File: src/rtl/multi_mode_timer_pkg.sv
// Shared types for the multi-mode timer: FSM state encoding and mode constants.
package timer_pkg;

    typedef enum logic [1:0] {
        IDLE   = 2'd0,
        RUN    = 2'd1,
        PAUSED = 2'd2
    } state_t;

    localparam logic ONE_SHOT = 1'b0;
    localparam logic PERIODIC = 1'b1;

endpackage

File: src/rtl/multi_mode_timer_if.sv
// Control/status bundle of the multi-mode timer; master drives control, slave is the timer.
interface multi_mode_timer_if #(
    parameter int WIDTH      = 16,
    parameter int PRESCALE_W = 8
);
    logic [WIDTH-1:0]      load_value;
    logic [PRESCALE_W-1:0] prescale;
    logic                  mode;
    logic                  start;
    logic                  stop;
    logic                  pause;
    logic [WIDTH-1:0]      o_count;
    logic                  o_busy;
    logic                  o_time_over;

    modport master (
        output load_value, prescale, mode, start, stop, pause,
        input  o_count, o_busy, o_time_over
    );

    modport slave (
        input  load_value, prescale, mode, start, stop, pause,
        output o_count, o_busy, o_time_over
    );
endinterface

File: src/rtl/multi_mode_timer_prescaler.sv
// Clock divider: one tick every prescale+1 enabled clocks, restartable via clear.
module timer_prescaler #(
    parameter int PRESCALE_W = 8
) (
    input  logic                  CLK,
    input  logic                  RST_n,
    input  logic                  enable,
    input  logic                  clear,
    input  logic [PRESCALE_W-1:0] prescale,
    output logic                  tick
);
    logic [PRESCALE_W-1:0] cnt;

    // >= so a prescale lowered below the running count wraps at once instead of
    // running the full counter range before the next tick.
    assign tick = enable && !clear && (cnt >= prescale);

    always_ff @(posedge CLK or negedge RST_n) begin
        if (!RST_n)      cnt <= '0;
        else if (clear)  cnt <= '0;
        else if (tick)   cnt <= '0;
        else if (enable) cnt <= cnt + 1'b1;
    end
endmodule

File: src/rtl/multi_mode_timer.sv
// Multi-mode down-counting timer: one-shot or periodic, prescaled ticks, pause and abort.
module multi_mode_timer
    import timer_pkg::*;
#(
    parameter int WIDTH      = 16,
    parameter int PRESCALE_W = 8
) (
    input  logic                 CLK,
    input  logic                 RST_n,
    multi_mode_timer_if.slave    bus
);
    state_t           state;
    logic [WIDTH-1:0] count;
    logic             mode_q;
    logic             busy;
    logic             time_over;
    logic             start_ok;
    logic             active;
    logic             tick;

    assign start_ok = bus.start && (bus.load_value != '0);
    // PAUSED with pause low also counts, so a pause costs exactly its high cycles.
    assign active   = (state != IDLE) && !bus.pause;

    timer_prescaler #(.PRESCALE_W(PRESCALE_W)) u_prescaler (
        .CLK      (CLK),
        .RST_n    (RST_n),
        .enable   (active),
        .clear    (bus.stop || start_ok),
        .prescale (bus.prescale),
        .tick     (tick)
    );

    always_ff @(posedge CLK or negedge RST_n) begin
        if (!RST_n) begin
            state     <= IDLE;
            count     <= '0;
            mode_q    <= ONE_SHOT;
            busy      <= 1'b0;
            time_over <= 1'b0;
        end else begin
            time_over <= 1'b0;
            if (bus.stop) begin
                state <= IDLE;
                count <= '0;
                busy  <= 1'b0;
            end else if (start_ok) begin
                count  <= bus.load_value;
                mode_q <= bus.mode;
                busy   <= 1'b1;
                state  <= (state == PAUSED && bus.pause) ? PAUSED : RUN;
            end else if (state != IDLE) begin
                if (bus.pause) begin
                    state <= PAUSED;
                end else begin
                    state <= RUN;
                    if (tick) begin
                        if (count > WIDTH'(1)) begin
                            count <= count - 1'b1;
                        end else begin
                            time_over <= 1'b1;
                            if (mode_q == PERIODIC && bus.load_value != '0) begin
                                count <= bus.load_value;
                            end else begin
                                count <= '0;
                                state <= IDLE;
                                busy  <= 1'b0;
                            end
                        end
                    end
                end
            end
        end
    end

    assign bus.o_count     = count;
    assign bus.o_busy      = busy;
    assign bus.o_time_over = time_over;
endmodule

File: src/flat_wrapper.sv
// flat-port wrapper written by rule: the top's interface ports become plain ports
module multi_mode_timer_flat import timer_pkg::*;
#(
    parameter int WIDTH      = 16,
    parameter int PRESCALE_W = 8
)
  (CLK, RST_n, bus_load_value, bus_prescale, bus_mode, bus_start, bus_stop, bus_pause, bus_o_count, bus_o_busy, bus_o_time_over);
  multi_mode_timer_if #(.WIDTH(WIDTH), .PRESCALE_W(PRESCALE_W)) bus_i ();
  input  logic CLK;
  input  logic RST_n;
  input wire logic [$bits(bus_i.load_value)-1:0] bus_load_value;
  input wire logic [$bits(bus_i.prescale)-1:0] bus_prescale;
  input wire logic [$bits(bus_i.mode)-1:0] bus_mode;
  input wire logic [$bits(bus_i.start)-1:0] bus_start;
  input wire logic [$bits(bus_i.stop)-1:0] bus_stop;
  input wire logic [$bits(bus_i.pause)-1:0] bus_pause;
  output wire logic [$bits(bus_i.o_count)-1:0] bus_o_count;
  output wire logic [$bits(bus_i.o_busy)-1:0] bus_o_busy;
  output wire logic [$bits(bus_i.o_time_over)-1:0] bus_o_time_over;
  assign bus_i.load_value = bus_load_value;
  assign bus_i.prescale = bus_prescale;
  assign bus_i.mode = bus_mode;
  assign bus_i.start = bus_start;
  assign bus_i.stop = bus_stop;
  assign bus_i.pause = bus_pause;
  assign bus_o_count = bus_i.o_count;
  assign bus_o_busy = bus_i.o_busy;
  assign bus_o_time_over = bus_i.o_time_over;
  multi_mode_timer #(.WIDTH(WIDTH), .PRESCALE_W(PRESCALE_W)) u_core (.CLK(CLK), .RST_n(RST_n), .bus(bus_i));
endmodule
File: config.mk
export PLATFORM = asap7
export DESIGN_NAME = multi_mode_timer_flat
export DESIGN_NICKNAME = d
export VERILOG_FILES = /design/src/rtl/multi_mode_timer_pkg.sv /design/src/rtl/multi_mode_timer_if.sv /design/src/rtl/multi_mode_timer_prescaler.sv /design/src/rtl/multi_mode_timer.sv /design/src/flat_wrapper.sv
export SDC_FILE = /design/constraint.sdc
export NUM_CORES = 1
export LEC_CHECK = 0
export ABC_AREA = 1
export BUFFER_PORTS_ARGS = -buffer_cell BUFx2_ASAP7_75t_R
export CAP_MARGIN = 30
export CORE_AREA = 3 3 11.8 12
export CORNER = BC
export DETAILED_ROUTE_END_ITERATION = 10
export DIE_AREA = 0 0 14.8 15
export HOLD_SLACK_MARGIN = 3.0
export PLACE_DENSITY_LB_ADDON = 0.12
export SLEW_MARGIN = 30
export SYNTH_ARGS = -nofsm -noshare
export SYNTH_HDL_FRONTEND = slang
export SYNTH_SLANG_ARGS = --single-unit
File: constraint.sdc
# times in ps, capacitances in fF
create_clock -name CLK -period 258 [get_ports CLK]
set_clock_uncertainty 10 [all_clocks]
set_input_delay 25.8 -clock CLK [delete_from_list [all_inputs] [get_ports CLK]]
set_output_delay 25.8 -clock CLK [all_outputs]
set_load 0.5 [all_outputs]
---- Word-level counts from Yosys, hierarchy flattened ----
Index checks and enable logic that the tools add are counted.
operators by class
  order comparisons ....................... 2
  reduce and logical (&&, ||, !) cells .... 17
  bitwise gates (word level) .............. 1
  muxes and demuxes ....................... 31
  add/subtract/negate cells ............... 2
  equal/unequal tests ..................... 4
operators with widths
  operator                                                        count
  two-way mux 16 bit                                              7
  two-way mux 8 bit                                               3
  greater-than comparator 16 x 1 -> 1 bit, second input constant  1
  nonzero test 16 bit                                             1
  subtractor 16 x 1 -> 16 bit, second input constant              1
  two-way mux 1 bit                                               14
  two-way mux 2 bit                                               7
  != test 3 x 2 -> 1 bit, second input constant                   3
  nonzero test 3 bit                                              3
  adder 8 x 1 -> 8 bit, second input constant                     1
  greater-or-equal comparator 8 bit                               1
  logical AND 1 bit                                               6
  AND reduction 5 bit                                             1
  AND reduction 3 bit                                             1
  == test 2 bit, second input constant                            1
  zero test 1 bit                                                 2
  AND reduction 2 bit                                             1
  nonzero test 2 bit                                              1
  logical OR 1 bit                                                1
  NOT 1 bit                                                       1
storage, ports and cells
  logic and storage cells ................. 63
  output and inout bits ................... 18
  register bits after elaboration ......... 29
  input port bits ......................... 30

---- Depth between registers and ports, before layout ----
Gate-level depths: netlist of run 1.
  word-level depth ........................ 11
  gate-level depth with buffers ........... 10
  mapped depth without buffers ............ 10

---- Modules after synthesis ----
Synthesis of run 1 repeated with hierarchy kept, for this count alone.
second synthesis, totals
  cell total of the unflattened synthesis .. 350
  area, all modules ....................... 41.918 µm²
by module, submodules not included
  module            instances  sequential area each (µm²)  area each (µm²)  cells an instance
  multi_mode_timer  1          7.961                       31.376           269
  timer_prescaler   1          3.033                       10.541           81

---- Least setup slack after synthesis of run 1 ----
OpenSTA, ideal clock, no wires.
  kind .................................... register -> register
  start ................................... register u_core.count[4], in the netlist u_core.bus.o_count[4]
  end ..................................... register u_core.count[4], in the netlist u_core.bus.o_count[4]
  data required time ...................... 232.7 ps
  path buffers ............................ 2
  path slack .............................. 26.1 ps
  arrival ................................. 206.7 ps
  clock period less this slack ............ 231.9 ps
  library setup time ...................... 15.3 ps
  cell stages (with the launch flop) ...... 11
  cells stage by stage .................... DFFASRHQNx1 > NAND2x1 > NOR2x1 > NAND2x1 > OR2x2 > BUFx3 > NAND2x2 > BUFx3 > NOR2x1 > NOR2x1 > OAI21x1
on the way
  longest elaborated chain between the ends .. 7
  elaborated cells on any way between the ends .. 8
  classes of those cells .................. 1 x add/sub; 1 x order compare; 6 x mux
ends and longest elaborated chain
  what                                                                                    line                                            RTL
  start, declared                                                                         multi_mode_timer.sv:13                          logic [WIDTH-1:0] count;
  start signal, assigned                                                                  multi_mode_timer.sv:48                          count <= bus.load_value;
  start signal, assigned                                                                  multi_mode_timer.sv:59                          count <= count - 1'b1;
  start signal, assigned                                                                  multi_mode_timer.sv:63                          count <= bus.load_value;
  subtractor 16 x 1 -> 16 bit or greater-than comparator 16 x 1 -> 1 bit (tied branches)  multi_mode_timer.sv:59, multi_mode_timer.sv:58
  two-way mux 16 bit *                                                                    multi_mode_timer.sv:58                          if (count > WIDTH'(1)) begin
  two-way mux 16 bit *                                                                    multi_mode_timer.sv:57                          if (tick) begin
  two-way mux 16 bit *                                                                    multi_mode_timer.sv:53                          if (bus.pause) begin
  two-way mux 16 bit *                                                                    multi_mode_timer.sv:52                          end else if (state != IDLE) begin
  two-way mux 16 bit *                                                                    multi_mode_timer.sv:47                          end else if (start_ok) begin
  two-way mux 16 bit *                                                                    multi_mode_timer.sv:43                          if (bus.stop) begin
Mark *: on every way between the ends. The rest lies on a longest branch, timed or not. The select of a mux whose other input is x is not followed.
A chain may end at the register's enable or synchronous reset.

---- Worst setup path in the final report of run 1 ----
  start ................................... register u_core.count[4], in the netlist u_core.bus.o_count[4]
  end ..................................... register u_core.count[15], in the netlist u_core.bus.o_count[15]
Same word-level chain as after synthesis.

==> metrics.log, run 1 <==
INFO  metric grt.total_usage = 0.0437
INFO  metric syn-mean-instance-area = 0.118 µm²
INFO  metric pre_cts_ws = 27.0 ps
INFO  metric netlist.area_leader.share = 0.292
INFO  metric synth.ff_latch_count = 29
INFO  metric starting_density_of_the_core = 0.498
INFO  metric number_of_nets_at_the_end_of_the_flow = 444
INFO  metric finish.cell_count_without_fillers = 478
INFO  metric drc = 0
INFO  metric post_cts.repair.setup_buffers = 0
INFO  metric synth_cells = 320
INFO  metric slew_headroom = 0.657
INFO  metric synth.largest_area_cell = DFFASRHQNx1_ASAP7_75t_R
INFO  metric worst_pin_slew = 110 ps
INFO  metric synthDistinctLibCells = 24
INFO  metric clkTransAtPathRegs = 20 ps
INFO  metric post-route-worst-setup-slack = 19.3 ps
INFO  metric final_hold_viol_count = 0
INFO  metric total_wire_length_after_detailed_routing = 771 µm
INFO  metric run_status = complete, no violations
INFO  metric crit_type = flip-flop to flip-flop
INFO  metric flow.area_growth_from_synthesis = 21.5%
INFO  metric cts.repair.resized = 0
INFO  metric worst-endpoint-required = 272 ps
INFO  metric synthAdderAreaFrac = 0
INFO  metric drv.max_cap_violation_count = 0
INFO  metric detail_route.iter0.violations = 27
INFO  metric std_cell_rows = 32
INFO  metric detailed_place.area = 44.1 µm²
INFO  metric max_freq = 4.19 GHz
INFO  metric detail_route.vias_per_cell = 5.74
INFO  metric fin_area = 45.7 µm²
INFO  metric grt_start_max_net_pins = 30
INFO  metric wl_m3 = 374 µm
INFO  metric via_count = 2744
INFO  metric tritoncts = built
INFO  metric finalHoldWorstSlack = 3.85 ps
INFO  metric core_area = 75.6 µm²
INFO  metric floorplan.io_pins = 48
INFO  metric power_per_cell_area = 11700 nW/µm²
INFO  metric synth.area.top_cells = DFFASRHQNx1_ASAP7_75t_R (29%), NOR2x1_ASAP7_75t_R (15%), NAND2x1_ASAP7_75t_R (13%)
INFO  metric syn-cell-area = 37.6 µm²
INFO  metric first_pass_grt_wire_length = 1250 µm
INFO  metric post_synth_xor_area_fraction = 0.0596
INFO  metric routedLengthm2 = 271 µm
INFO  metric final_min_period_over_clock_period = 0.925
INFO  metric post_synth_and_or_nand_nor_area_fraction = 0.329
INFO  metric synth_seq_area_share = 0.292
INFO  metric route.antenna.remaining_nets = 0
INFO  metric crit_path_end_kind = flip-flop
INFO  metric wl_m4 = 72 µm
INFO  metric cts-root-to-sink-buffers = 2
INFO  metric chipWidth = 14.8 µm
INFO  metric synth.yosys.warnings = 1
INFO  metric gr-total-overflow = 0
INFO  metric place_hpwl = 647 µm
INFO  metric critPathArrivalTime = 252 ps
INFO  metric antenna_cells_inserted = 0
INFO  metric setup_tns = 0 ps
INFO  metric largest_family_of_logic_cells_by_synthesized_area = simple AND/OR/NAND/NOR gates
INFO  metric number_of_buffers_created_by_cts = 5
INFO  metric setup-violations-final = 0
INFO  metric setup.worst_path.start_class = flip-flop
INFO  metric clock-sinks = 29
INFO  metric placed_cells = 457
INFO  metric slew_violations = 0
INFO  metric cts_htree_levels = 2
INFO  metric cellLeakagePower = 0.0229 µW
INFO  metric clk-insertion-delay-late = 37 ps
INFO  metric path_max_fanout = 16
INFO  metric unrepaired_setup_endpoints_after_global_routing = false
INFO  metric gpl.final_weighted_congestion = 0.539
INFO  metric irDropWorstVdd = 0.00265 V
INFO  metric clock_tree.root_cell = BUFx2_ASAP7_75t_R
INFO  metric dieHeight = 15 µm
INFO  metric timing.hold.worst.class = input pin to flip-flop
INFO  metric firstDrtPassIters = 4
INFO  metric fp.dieArea = 222 µm²
INFO  metric placement.io_buffers = 47
INFO  metric final_layout_size_suffix_gt1_frac = 0.246
INFO  metric finalCriticalPeriod = 239 ps
INFO  metric detail_route.wl_per_cell = 1.61 µm
INFO  metric synth_compound_area_frac = 0.232
INFO  metric grt_pass1_vias = 2730
-- final cells by class --
| type | instances | area [µm²] |
|---|---|---|
| clock buffers | 7 | 0.612 |
| fillers | 487 | 29.9 |
| inverters | 57 | 2.51 |
| multi-input cells | 224 | 23.4 |
| flip-flops and latches | 29 | 11.0 |
| well taps | 64 | 1.87 |
| tie cells | 29 | 1.27 |
| repair buffers | 68 | 5.12 |
-- through the flow --
step | power, µW | utilization
3_5_place_dp | 430 | 0.583
5_1_grt | 559 | 0.605
4_1_cts | 538 | 0.602
3_3_place_gp | 429 | 0.583
6_report | 534 | 0.605
2_1_floorplan | 375 | -
-- critical path, cell delays in order, from the launching register on --
cell,delay [ps]
DFFASRHQNx1_ASAP7_75t_R,55
NAND2x1_ASAP7_75t_R,21
NOR2x1_ASAP7_75t_R,20
NAND2x1_ASAP7_75t_R,18
OR2x2_ASAP7_75t_R,27
NAND2x2_ASAP7_75t_R,25
INVx1_ASAP7_75t_R,18
OAI21x1_ASAP7_75t_R,12
AOI21x1_ASAP7_75t_R,9
-- metal layers --
layer  vias up  GRT usage
M1        1137          -
M2        1478     0.0834
M3          92     0.0858
M4          35     0.0252
M5           2     0.0193
M6           0          0
M7           -          0
-- cells in the mapped netlist --
library cell              n
TIEHIx1_ASAP7_75t_R       1
NOR2x2_ASAP7_75t_R        1
AND2x2_ASAP7_75t_R        3
OR2x2_ASAP7_75t_R         3
XNOR2x2_ASAP7_75t_R       2
BUFx2_ASAP7_75t_R         3
OAI21x1_ASAP7_75t_R      27
NAND2x1_ASAP7_75t_R      56
XOR2x2_ASAP7_75t_R       12
AOI21x1_ASAP7_75t_R      35
BUFx3_ASAP7_75t_R         6
DFFASRHQNx1_ASAP7_75t_R  29
INVx1_ASAP7_75t_R        56
AO21x1_ASAP7_75t_R        1
NAND2x2_ASAP7_75t_R       1
AND3x1_ASAP7_75t_R        4
NAND3x1_ASAP7_75t_R       1
NOR2x1_ASAP7_75t_R       65
AOI211x1_ASAP7_75t_R      4
AOI22x1_ASAP7_75t_R       1
OA21x2_ASAP7_75t_R        4
OAI22x1_ASAP7_75t_R       1
INVx2_ASAP7_75t_R         1
NOR3x1_ASAP7_75t_R        3
-- placed cells by master, fill, tap and decap left out --
master	instances
NOR3x1_ASAP7_75t_R	3
NAND2x2_ASAP7_75t_R	1
INVx1_ASAP7_75t_R	56
AND2x2_ASAP7_75t_R	3
INVx2_ASAP7_75t_R	1
AO21x1_ASAP7_75t_R	1
BUFx8_ASAP7_75t_R	1
TIEHIx1_ASAP7_75t_R	29
NOR2x2_ASAP7_75t_R	1
OR2x2_ASAP7_75t_R	3
BUFx2_ASAP7_75t_R	67
BUFx3_ASAP7_75t_R	6
AND3x1_ASAP7_75t_R	4
NOR2x1_ASAP7_75t_R	65
AOI21x1_ASAP7_75t_R	35
XNOR2x2_ASAP7_75t_R	2
OAI21x1_ASAP7_75t_R	27
XOR2x2_ASAP7_75t_R	12
NAND3x1_ASAP7_75t_R	1
NAND2x1_ASAP7_75t_R	56
AOI22x1_ASAP7_75t_R	1
OAI22x1_ASAP7_75t_R	1
AOI211x1_ASAP7_75t_R	4
BUFx6f_ASAP7_75t_R	1
OA21x2_ASAP7_75t_R	4
DFFASRHQNx1_ASAP7_75t_R	29
-- cells by family (layout without fill, tap and decap cells) --
family	Yosys count	after routing
AOI/OAI and AO/OA	73	73
xor gates and xnor gates	14	14
buffers and inverters	66	132
DFF	29	29
other	1	29
and+or+nand+nor	137	137
-- state kept, by name, indices dropped and copies added (netlist names) --
register / count
u_core.state: 2
u_core.bus.o_count: 16
u_core.mode_q: 1
u_core.bus.o_busy: 1
u_core.u_prescaler.cnt: 8
u_core.bus.o_time_over: 1
-- final timing paths --
check | from | to | slack [ps] | cells past startpoint
max in group asynchronous | RST_n | u_core.bus.o_count[9] | 196 | 3
max | u_core.bus.o_count[4] | u_core.bus.o_count[15] | 19 | 8
min in group asynchronous | RST_n | u_core.bus.o_count[13] | 9 | 3
min | bus_load_value[10] | u_core.bus.o_count[10] | 4 | 5
min reg2reg | u_core.bus.o_busy | u_core.bus.o_busy | 36 | 3
max reg2reg | u_core.bus.o_count[4] | u_core.bus.o_count[15] | 19 | 8
-- power by group --
group	switching, µW	internal (µW)
Sequential	24.0	143
Combinational	149	112
Clock	57.4	48.3
Total	230	304
-- timing repair --
item / CTS / global route
setup endpoints to repair: 0 / 0
endpoints found under the hold margin: 39 / 5
hold buffers: 11 / 3
(Power assumes the default switching activity.)
==> inputs of run 2 (changes only) <==
--- a/config.mk
+++ b/config.mk
@@ -8,11 +8,11 @@
 export ABC_AREA = 1
 export BUFFER_PORTS_ARGS = -buffer_cell BUFx2_ASAP7_75t_R
 export CAP_MARGIN = 30
-export CORE_AREA = 3 3 11.8 12
+export CORE_AREA = 1 1 9.8 10
 export CORNER = BC
 export DETAILED_ROUTE_END_ITERATION = 10
-export DIE_AREA = 0 0 14.8 15
-export HOLD_SLACK_MARGIN = 3.0
+export DIE_AREA = 0 0 10.8 11
+export HOLD_SLACK_MARGIN = 12.0
 export PLACE_DENSITY_LB_ADDON = 0.12
 export SLEW_MARGIN = 30
 export SYNTH_ARGS = -nofsm -noshare
==> run 2 against run 1 <==
Power up 9.1%. Hold slack better by 7.0 ps. Utilization down 0.30 points.
==> metrics.log, run 2 (same netlist as run 1, synthesis figures left out) <==
INFO  metric std_cell_rows = 33 (+3.1%)
INFO  metric detail_route.vias_per_cell = 5.61 (-2.3%)
INFO  metric largest_register_ff_count = 16 (unchanged)
INFO  metric tritoncts = built
INFO  metric final_min_period_over_clock_period = 0.890 (-0.0354)
INFO  metric finalCriticalPeriod = 230 ps (-9.13 ps)
INFO  metric layout_common_cells = BUFx2_ASAP7_75t_R (77), NOR2x1_ASAP7_75t_R (65), INVx1_ASAP7_75t_R (56), NAND2x1_ASAP7_75t_R (56), AOI21x1_ASAP7_75t_R (35)
INFO  metric grt_pass1_vias = 2846 (+4.2%)
INFO  metric total_wire_length_after_detailed_routing = 702 µm (-8.9%)
INFO  metric unrepaired_setup_endpoints_after_global_routing = false
INFO  metric chipWidth = 10.8 µm (-27%)
INFO  metric placed_cells = 459 (+0.44%)
INFO  metric timing.rr.start = u_core.bus.o_count[4]
INFO  metric drv.max_cap_violation_count = 0 (unchanged)
INFO  metric starting_density_of_the_core = 0.483 (-0.0151)
INFO  metric r2r_setup_slack = 28 ps (+9 ps)
INFO  metric route.antenna.remaining_nets = 0 (unchanged)
INFO  metric cts-root-to-sink-buffers = 2 (unchanged)
INFO  metric gpl.final_weighted_congestion = 0.536 (-0.48%)
INFO  metric placement.io_buffers = 47 (unchanged)
INFO  metric power_per_cell_area = 12400 nW/µm² (+6.3%)
INFO  metric clk-insertion-delay-late = 38 ps (about the same)
INFO  metric groute.layer.m4.usage = 0.0263 (+0.00111)
INFO  metric nFillCells = 486 (-0.21%)
INFO  metric detail_route.wl_per_cell = 1.43 µm (-12%)
INFO  metric r2r_cells = 8 (unchanged)
INFO  metric final_common_cell = BUFx2_ASAP7_75t_R
INFO  metric slew_violations = 0 (unchanged)
INFO  metric setup.worst_path.start_class = flip-flop
INFO  metric final-seq-area = 11.0 µm² (unchanged)
INFO  metric cts.repair.resized = 0 (unchanged)
INFO  metric detailed_place.area = 44.1 µm² (+0.13%)
INFO  metric setup_tns = 0 ps (unchanged)
INFO  metric flow.area_growth_from_synthesis = 24.6%
INFO  metric firstDrtPassIters = 2 (-2)
INFO  metric irDropWorstVdd = 0.00355 V (+34%)
INFO  metric path_max_fanout = 16 (unchanged)
INFO  metric place_hpwl = 549 µm (-15%)
INFO  metric post_cts.repair.setup_buffers = 0 (unchanged)
INFO  metric fp.dieArea = 119 µm² (-46%)
INFO  metric via_count = 2760 (+0.58%)
INFO  metric top_usage_layer = M3
INFO  metric number_of_nets_at_the_end_of_the_flow = 455 (+2.5%)
INFO  metric clkTransAtPathRegs = 24 ps (+3 ps)
INFO  metric reg2reg_end = u_core.bus.o_count[15]
INFO  metric slew_headroom = 0.681 (+0.0240)
INFO  metric antenna_cells_inserted = 0 (unchanged)
INFO  metric finalHoldWorstSlack = 10.8 ps (+6.97 ps)
INFO  metric final_layout_size_suffix_gt1_frac = 0.268 (+0.0212)
INFO  metric final_hold_viol_count = 0 (unchanged)
INFO  metric gr-total-overflow = 0 (unchanged)
INFO  metric timing.hold.worst.class = input pin to asynchronous set/reset pin
INFO  metric multiInputGateArea = 23.4 µm² (unchanged)
INFO  metric number_of_buffers_created_by_cts = 5 (unchanged)
INFO  metric grt.total_usage = 0.0799 (+0.0362)
INFO  metric grt_start_max_net_pins = 30 (unchanged)
INFO  metric critPathArrivalTime = 245 ps (-7 ps)
INFO  metric clock_tree.root_cell = BUFx2_ASAP7_75t_R
INFO  metric run_status = complete, no violations
INFO  metric grt.m2_usage = 0.158 (+0.0750)
INFO  metric fin_area = 46.9 µm² (+2.6%)
INFO  metric crit_type = flip-flop to flip-flop
INFO  metric first_pass_grt_wire_length = 1210 µm (-3.2%)
INFO  metric core_area = 77.9 µm² (+3.1%)
INFO  metric cts_htree_levels = 2 (unchanged)
INFO  metric dieHeight = 11 µm (-27%)
INFO  metric worst_pin_slew = 102 ps (-7.68 ps)
INFO  metric floorplan.io_pins = 48 (unchanged)
INFO  metric detail_route.iter0.violations = 15 (-44%)
INFO  metric max_freq = 4.36 GHz (+4.0%)
INFO  metric use_m3 = 0.176 (+0.0901)
INFO  metric worst-endpoint-required = 273 ps (+2 ps)
INFO  metric finish.cell_count_without_fillers = 492 (+2.9%)
INFO  metric cellLeakagePower = 0.0237 µW (+3.6%)
INFO  metric clock-sinks = 29 (unchanged)
INFO  metric drc = 0 (unchanged)
INFO  metric setup-violations-final = 0 (unchanged)
INFO  metric crit_path_end_kind = flip-flop
-- run 2: cell types whose count changed in the layout (fill, tap and decap cells not counted) --
cell	before	now
BUFx12_ASAP7_75t_R	0	1
BUFx8_ASAP7_75t_R	1	2
BUFx2_ASAP7_75t_R	67	77
-- run 2: repair_timing --
action,4_1_cts,5_1_grt
hold buffers,25,0
hold endpoints to repair,48,0
endpoints found under the setup margin,0,0
-- run 2: critical path: stages, from the launching register on --
cell and delay, ps:
DFFASRHQNx1_ASAP7_75t_R 55, NAND2x1_ASAP7_75t_R 21, NOR2x1_ASAP7_75t_R 19, NAND2x1_ASAP7_75t_R 18, OR2x2_ASAP7_75t_R 26, NAND2x2_ASAP7_75t_R 27, INVx1_ASAP7_75t_R 18, OAI21x1_ASAP7_75t_R 12
AOI21x1_ASAP7_75t_R 9
-- run 2: cell type report --
cell class	instances	area share
Clock buffer	8	0.0202
Sequential cell	29	0.234
Tap cell	66	0.0410
Tie cell	29	0.0270
Timing Repair Buffer	79	0.126
Inverter	57	0.0534
Multi-Input combinational cell	224	0.498
-- run 2: how the worst max path moves through the flow --
stage | slack (ps) | start | cells past startpoint | endpoint
2_1_floorplan | 26 | u_core.bus.o_count[4] | 10 | u_core.bus.o_count[4]
3_3_place_gp | 32 | bus_load_value[12] | 11 | u_core.bus.o_count[6]
3_5_place_dp | 30 | u_core.bus.o_count[4] | 9 | u_core.bus.o_count[14]
4_1_cts | 28 | u_core.bus.o_count[4] | 9 | u_core.bus.o_count[14]
5_1_grt | 19 | u_core.u_prescaler.cnt[7] | 9 | u_core.bus.o_count[15]
6_report | 28 | u_core.bus.o_count[4] | 8 | u_core.bus.o_count[15]
-- run 2: report_power, final --
part / internal, µW / switching [µW] / leakage [µW]
Clock: 86.7 / 64.5 / 0.000750
Combinational: 115 / 150 / 0.0198
Sequential: 143 / 23.7 / 0.00309
-- run 2: per-layer routing --
layer	vias to the layer above	routed length [µm]
M1	1160	-
M2	1466	245
M3	101	379
M4	33	51
M5	0	27
M6	0	0
M7	-	0
-- run 2: through the flow --
step | total power, µW | setup slack, ps | utilization
CTS | 585 | 27.8 | 0.602
floorplan | 375 | 26.1 | -
finish | 582 | 28.4 | 0.602
global placement | 427 | 31.8 | 0.566
detailed placement | 428 | 30.2 | 0.566
global route | 605 | 18.5 | 0.602
==> inputs of run 3 (changes only) <==
--- a/config.mk
+++ b/config.mk
@@ -10,8 +10,10 @@
 export CAP_MARGIN = 30
 export CORE_AREA = 1 1 9.8 10
 export CORNER = BC
+export CTS_BUF_LIST = BUFx8_ASAP7_75t_R
 export DETAILED_ROUTE_END_ITERATION = 10
 export DIE_AREA = 0 0 10.8 11
+export GPL_TIMING_DRIVEN = 0
 export HOLD_SLACK_MARGIN = 12.0
 export PLACE_DENSITY_LB_ADDON = 0.12
 export SLEW_MARGIN = 30
==> run 3 against run 2 <==
Combinational power hardly changed. Global-route usage is 0.22 points higher. Register-to-register slack worse by 16 ps. Hold slack better by 2.1 ps. Die area stayed put. Sequential share of layout area is 0.32 points lower. Worst setup slack worse by 16 ps. Critical path type unchanged. Critical endpoint is now u_core.bus.o_count[11]. Highest routed layer unchanged.
==> metrics.log, run 3 (same netlist as run 1, synthesis figures left out) <==
INFO  metric worst-endpoint-required = 269 ps (-4 ps)
INFO  metric route.top_layer_used = M5
INFO  metric final_min_period_over_clock_period = 0.952 (+0.0625)
INFO  metric gpl.final_weighted_congestion = 0.530 (-1.1%)
INFO  metric final-seq-area = 11.0 µm² (unchanged)
INFO  metric detail_route.wl_per_cell = 1.48 µm (+3.5%)
INFO  metric run_status = complete, no violations
INFO  metric std_cell_rows = 33 (unchanged)
INFO  metric drv.max_cap_violation_count = 0 (unchanged)
INFO  metric route.antenna.remaining_nets = 0 (unchanged)
INFO  metric grt.total_usage = 0.0821 (+0.00222)
INFO  metric max_freq = 4.07 GHz (-6.6%)
INFO  metric starting_density_of_the_core = 0.483 (unchanged)
INFO  metric first_pass_grt_wire_length = 1240 µm (+2.5%)
INFO  metric detail_route.vias_per_cell = 5.78 (+3.0%)
INFO  metric core_area = 77.9 µm² (unchanged)
INFO  metric unrepaired_setup_endpoints_after_global_routing = false
INFO  metric setup_tns = 0 ps (unchanged)
INFO  metric total_wire_length_after_detailed_routing = 734 µm (+4.6%)
INFO  metric final_common_cell = BUFx2_ASAP7_75t_R
INFO  metric floorplan.io_pins = 48 (unchanged)
INFO  metric crit_type = flip-flop to flip-flop
INFO  metric fp.dieArea = 119 µm² (unchanged)
INFO  metric irDropWorstVdd = 0.00310 V (-13%)
INFO  metric timing.hold.worst.class = input pin to flip-flop
INFO  metric wl_m3 = 384 µm (+1.3%)
INFO  metric routedLengthm2 = 274 µm (+12%)
INFO  metric max_stage_delay = 53 ps (-2 ps)
INFO  metric cellLeakagePower = 0.0242 µW (+2.4%)
INFO  metric nFillCells = 477 (-1.9%)
INFO  metric critPathArrivalTime = 257 ps (+12 ps)
INFO  metric number_of_buffers_created_by_cts = 5 (unchanged)
INFO  metric drc = 0 (unchanged)
INFO  metric cts.repair.resized = 0 (unchanged)
INFO  metric dieHeight = 11 µm (unchanged)
INFO  metric place_hpwl = 560 µm (+1.9%)
INFO  metric wl_m4 = 52 µm (+2.0%)
INFO  metric placement.io_buffers = 46 (-2.1%)
INFO  metric power_per_cell_area = 13100 nW/µm² (+5.8%)
INFO  metric antenna_cells_inserted = 0 (unchanged)
INFO  metric worst_pin_slew = 89.0 ps (-12.9 ps)
INFO  metric slew_violations = 0 (unchanged)
INFO  metric grt_pass1_vias = 2740 (-3.7%)
INFO  metric firstDrtPassIters = 2 (unchanged)
INFO  metric path_max_fanout = 10 (-6)
INFO  metric clk-insertion-delay-late = 36 ps (-2 ps)
INFO  metric fin_area = 47.6 µm² (+1.4%)
INFO  metric finalCriticalPeriod = 246 ps (+16.1 ps)
INFO  metric clkTransAtPathRegs = 12 ps (-12 ps)
INFO  metric final_hold_viol_count = 0 (unchanged)
INFO  metric setup-violations-final = 0 (unchanged)
INFO  metric layout_common_cells = BUFx2_ASAP7_75t_R (77), NOR2x1_ASAP7_75t_R (65), INVx1_ASAP7_75t_R (56), NAND2x1_ASAP7_75t_R (56), AOI21x1_ASAP7_75t_R (35)
INFO  metric cpMostUsedCell = NOR2x1_ASAP7_75t_R
INFO  metric final_layout_size_suffix_gt1_frac = 0.276 (+0.00850)
INFO  metric finalHoldWorstSlack = 12.9 ps (+2.11 ps)
INFO  metric setup.worst_path.start_class = flip-flop
INFO  metric number_of_nets_at_the_end_of_the_flow = 460 (+1.1%)
INFO  metric clock_tree.root_cell = BUFx8_ASAP7_75t_R
INFO  metric via_count = 2873 (+4.1%)
INFO  metric detailed_place.area = 44.1 µm² (unchanged)
INFO  metric timing.critical_path.cells = NAND2x1 -> NOR2x1 -> NAND2x1 -> OR2x2 -> BUFx3 -> NAND2x2 -> BUFx3 -> NOR2x1 -> NOR2x1 -> OAI21x1
INFO  metric tritoncts = built
INFO  metric chipWidth = 10.8 µm (unchanged)
INFO  metric detail_route.iter0.violations = 28 (+13)
INFO  metric slew_headroom = 0.722 (+0.0405)
INFO  metric multiInputGateArea = 23.4 µm² (unchanged)
INFO  metric crit_path_end_kind = flip-flop
INFO  metric crit_path_top_delay_cell = DFFASRHQNx1_ASAP7_75t_R
INFO  metric cts-root-to-sink-buffers = 2 (unchanged)
INFO  metric largest_register_ff_count = 16 (unchanged)
INFO  metric clock-sinks = 29 (unchanged)
INFO  metric gr-total-overflow = 0 (unchanged)
INFO  metric flow.area_growth_from_synthesis = 26.3%
INFO  metric cts_htree_levels = 2 (unchanged)
INFO  metric grt_start_max_net_pins = 25 (-17%)
[run 3: report_power, final]
group / leakage [µW] / total (µW) / switching [µW] / internal, µW
clock network: 0.00110 / 190 / 66.8 / 123
logic: 0.0200 / 267 / 151 / 115
registers: 0.00309 / 168 / 23.2 / 144
[run 3: final cells by class]
cell class / instances / share of cell area
tie: 29 / 0.0267
clock inverter: 1 / 0.00123
sequential: 29 / 0.231
tap: 66 / 0.0405
buffer: 9 / 0.0156
multi-input combinational: 224 / 0.491
inverter: 57 / 0.0527
timing repair buffer: 75 / 0.115
clock buffer: 7 / 0.0258
[run 3: worst paths after layout]
kind	start	to	slack (ps)	cells past startpoint
worst min-delay path	bus_pause	u_core.state[0]	13	4
worst max-delay path	u_core.bus.o_count[6]	u_core.bus.o_count[11]	12	10
worst min register to register	u_core.bus.o_busy	u_core.bus.o_busy	35	3
max in group asynchronous	RST_n	u_core.bus.o_count[8]	183	5
worst max register to register	u_core.bus.o_count[6]	u_core.bus.o_count[11]	12	10
min in group asynchronous	RST_n	u_core.bus.o_count[5]	23	5
[run 3: critical path, delay by kind of cell (launching register included)]
| family | cells | cell delay [ps] |
|---|---|---|
| simple gates | 7 | 107 |
| flops | 1 | 53 |
| buf+inv | 2 | 46 |
| compound gates | 1 | 10 |
[run 3: metrics by stage]
step           std cells  setup WS, ps   util  power (µW)
6_report             497          12.3  0.610         624
5_1_grt              497          1.76  0.610         647
4_1_cts              496          7.64  0.609         627
3_5_place_dp         460          9.84  0.566         427
3_3_place_gp         460          10.2  0.566         425
2_1_floorplan        348          26.1      -         375
[run 3: what timing repair did]
item / in CTS / in global routing
hold buffers: 28 / 0
endpoints found under the hold margin: 48 / 0
setup endpoints to repair: 0 / 3
setup buffers: 0 / 1
[run 3: metal layers]
metal / vias to the layer above / track usage
M3: 126 / 0.176
M6: 0 / 0
M7: - / 0
M1: 1170 / -
M2: 1544 / 0.176
M4: 33 / 0.0249
M5: 0 / 0.0213
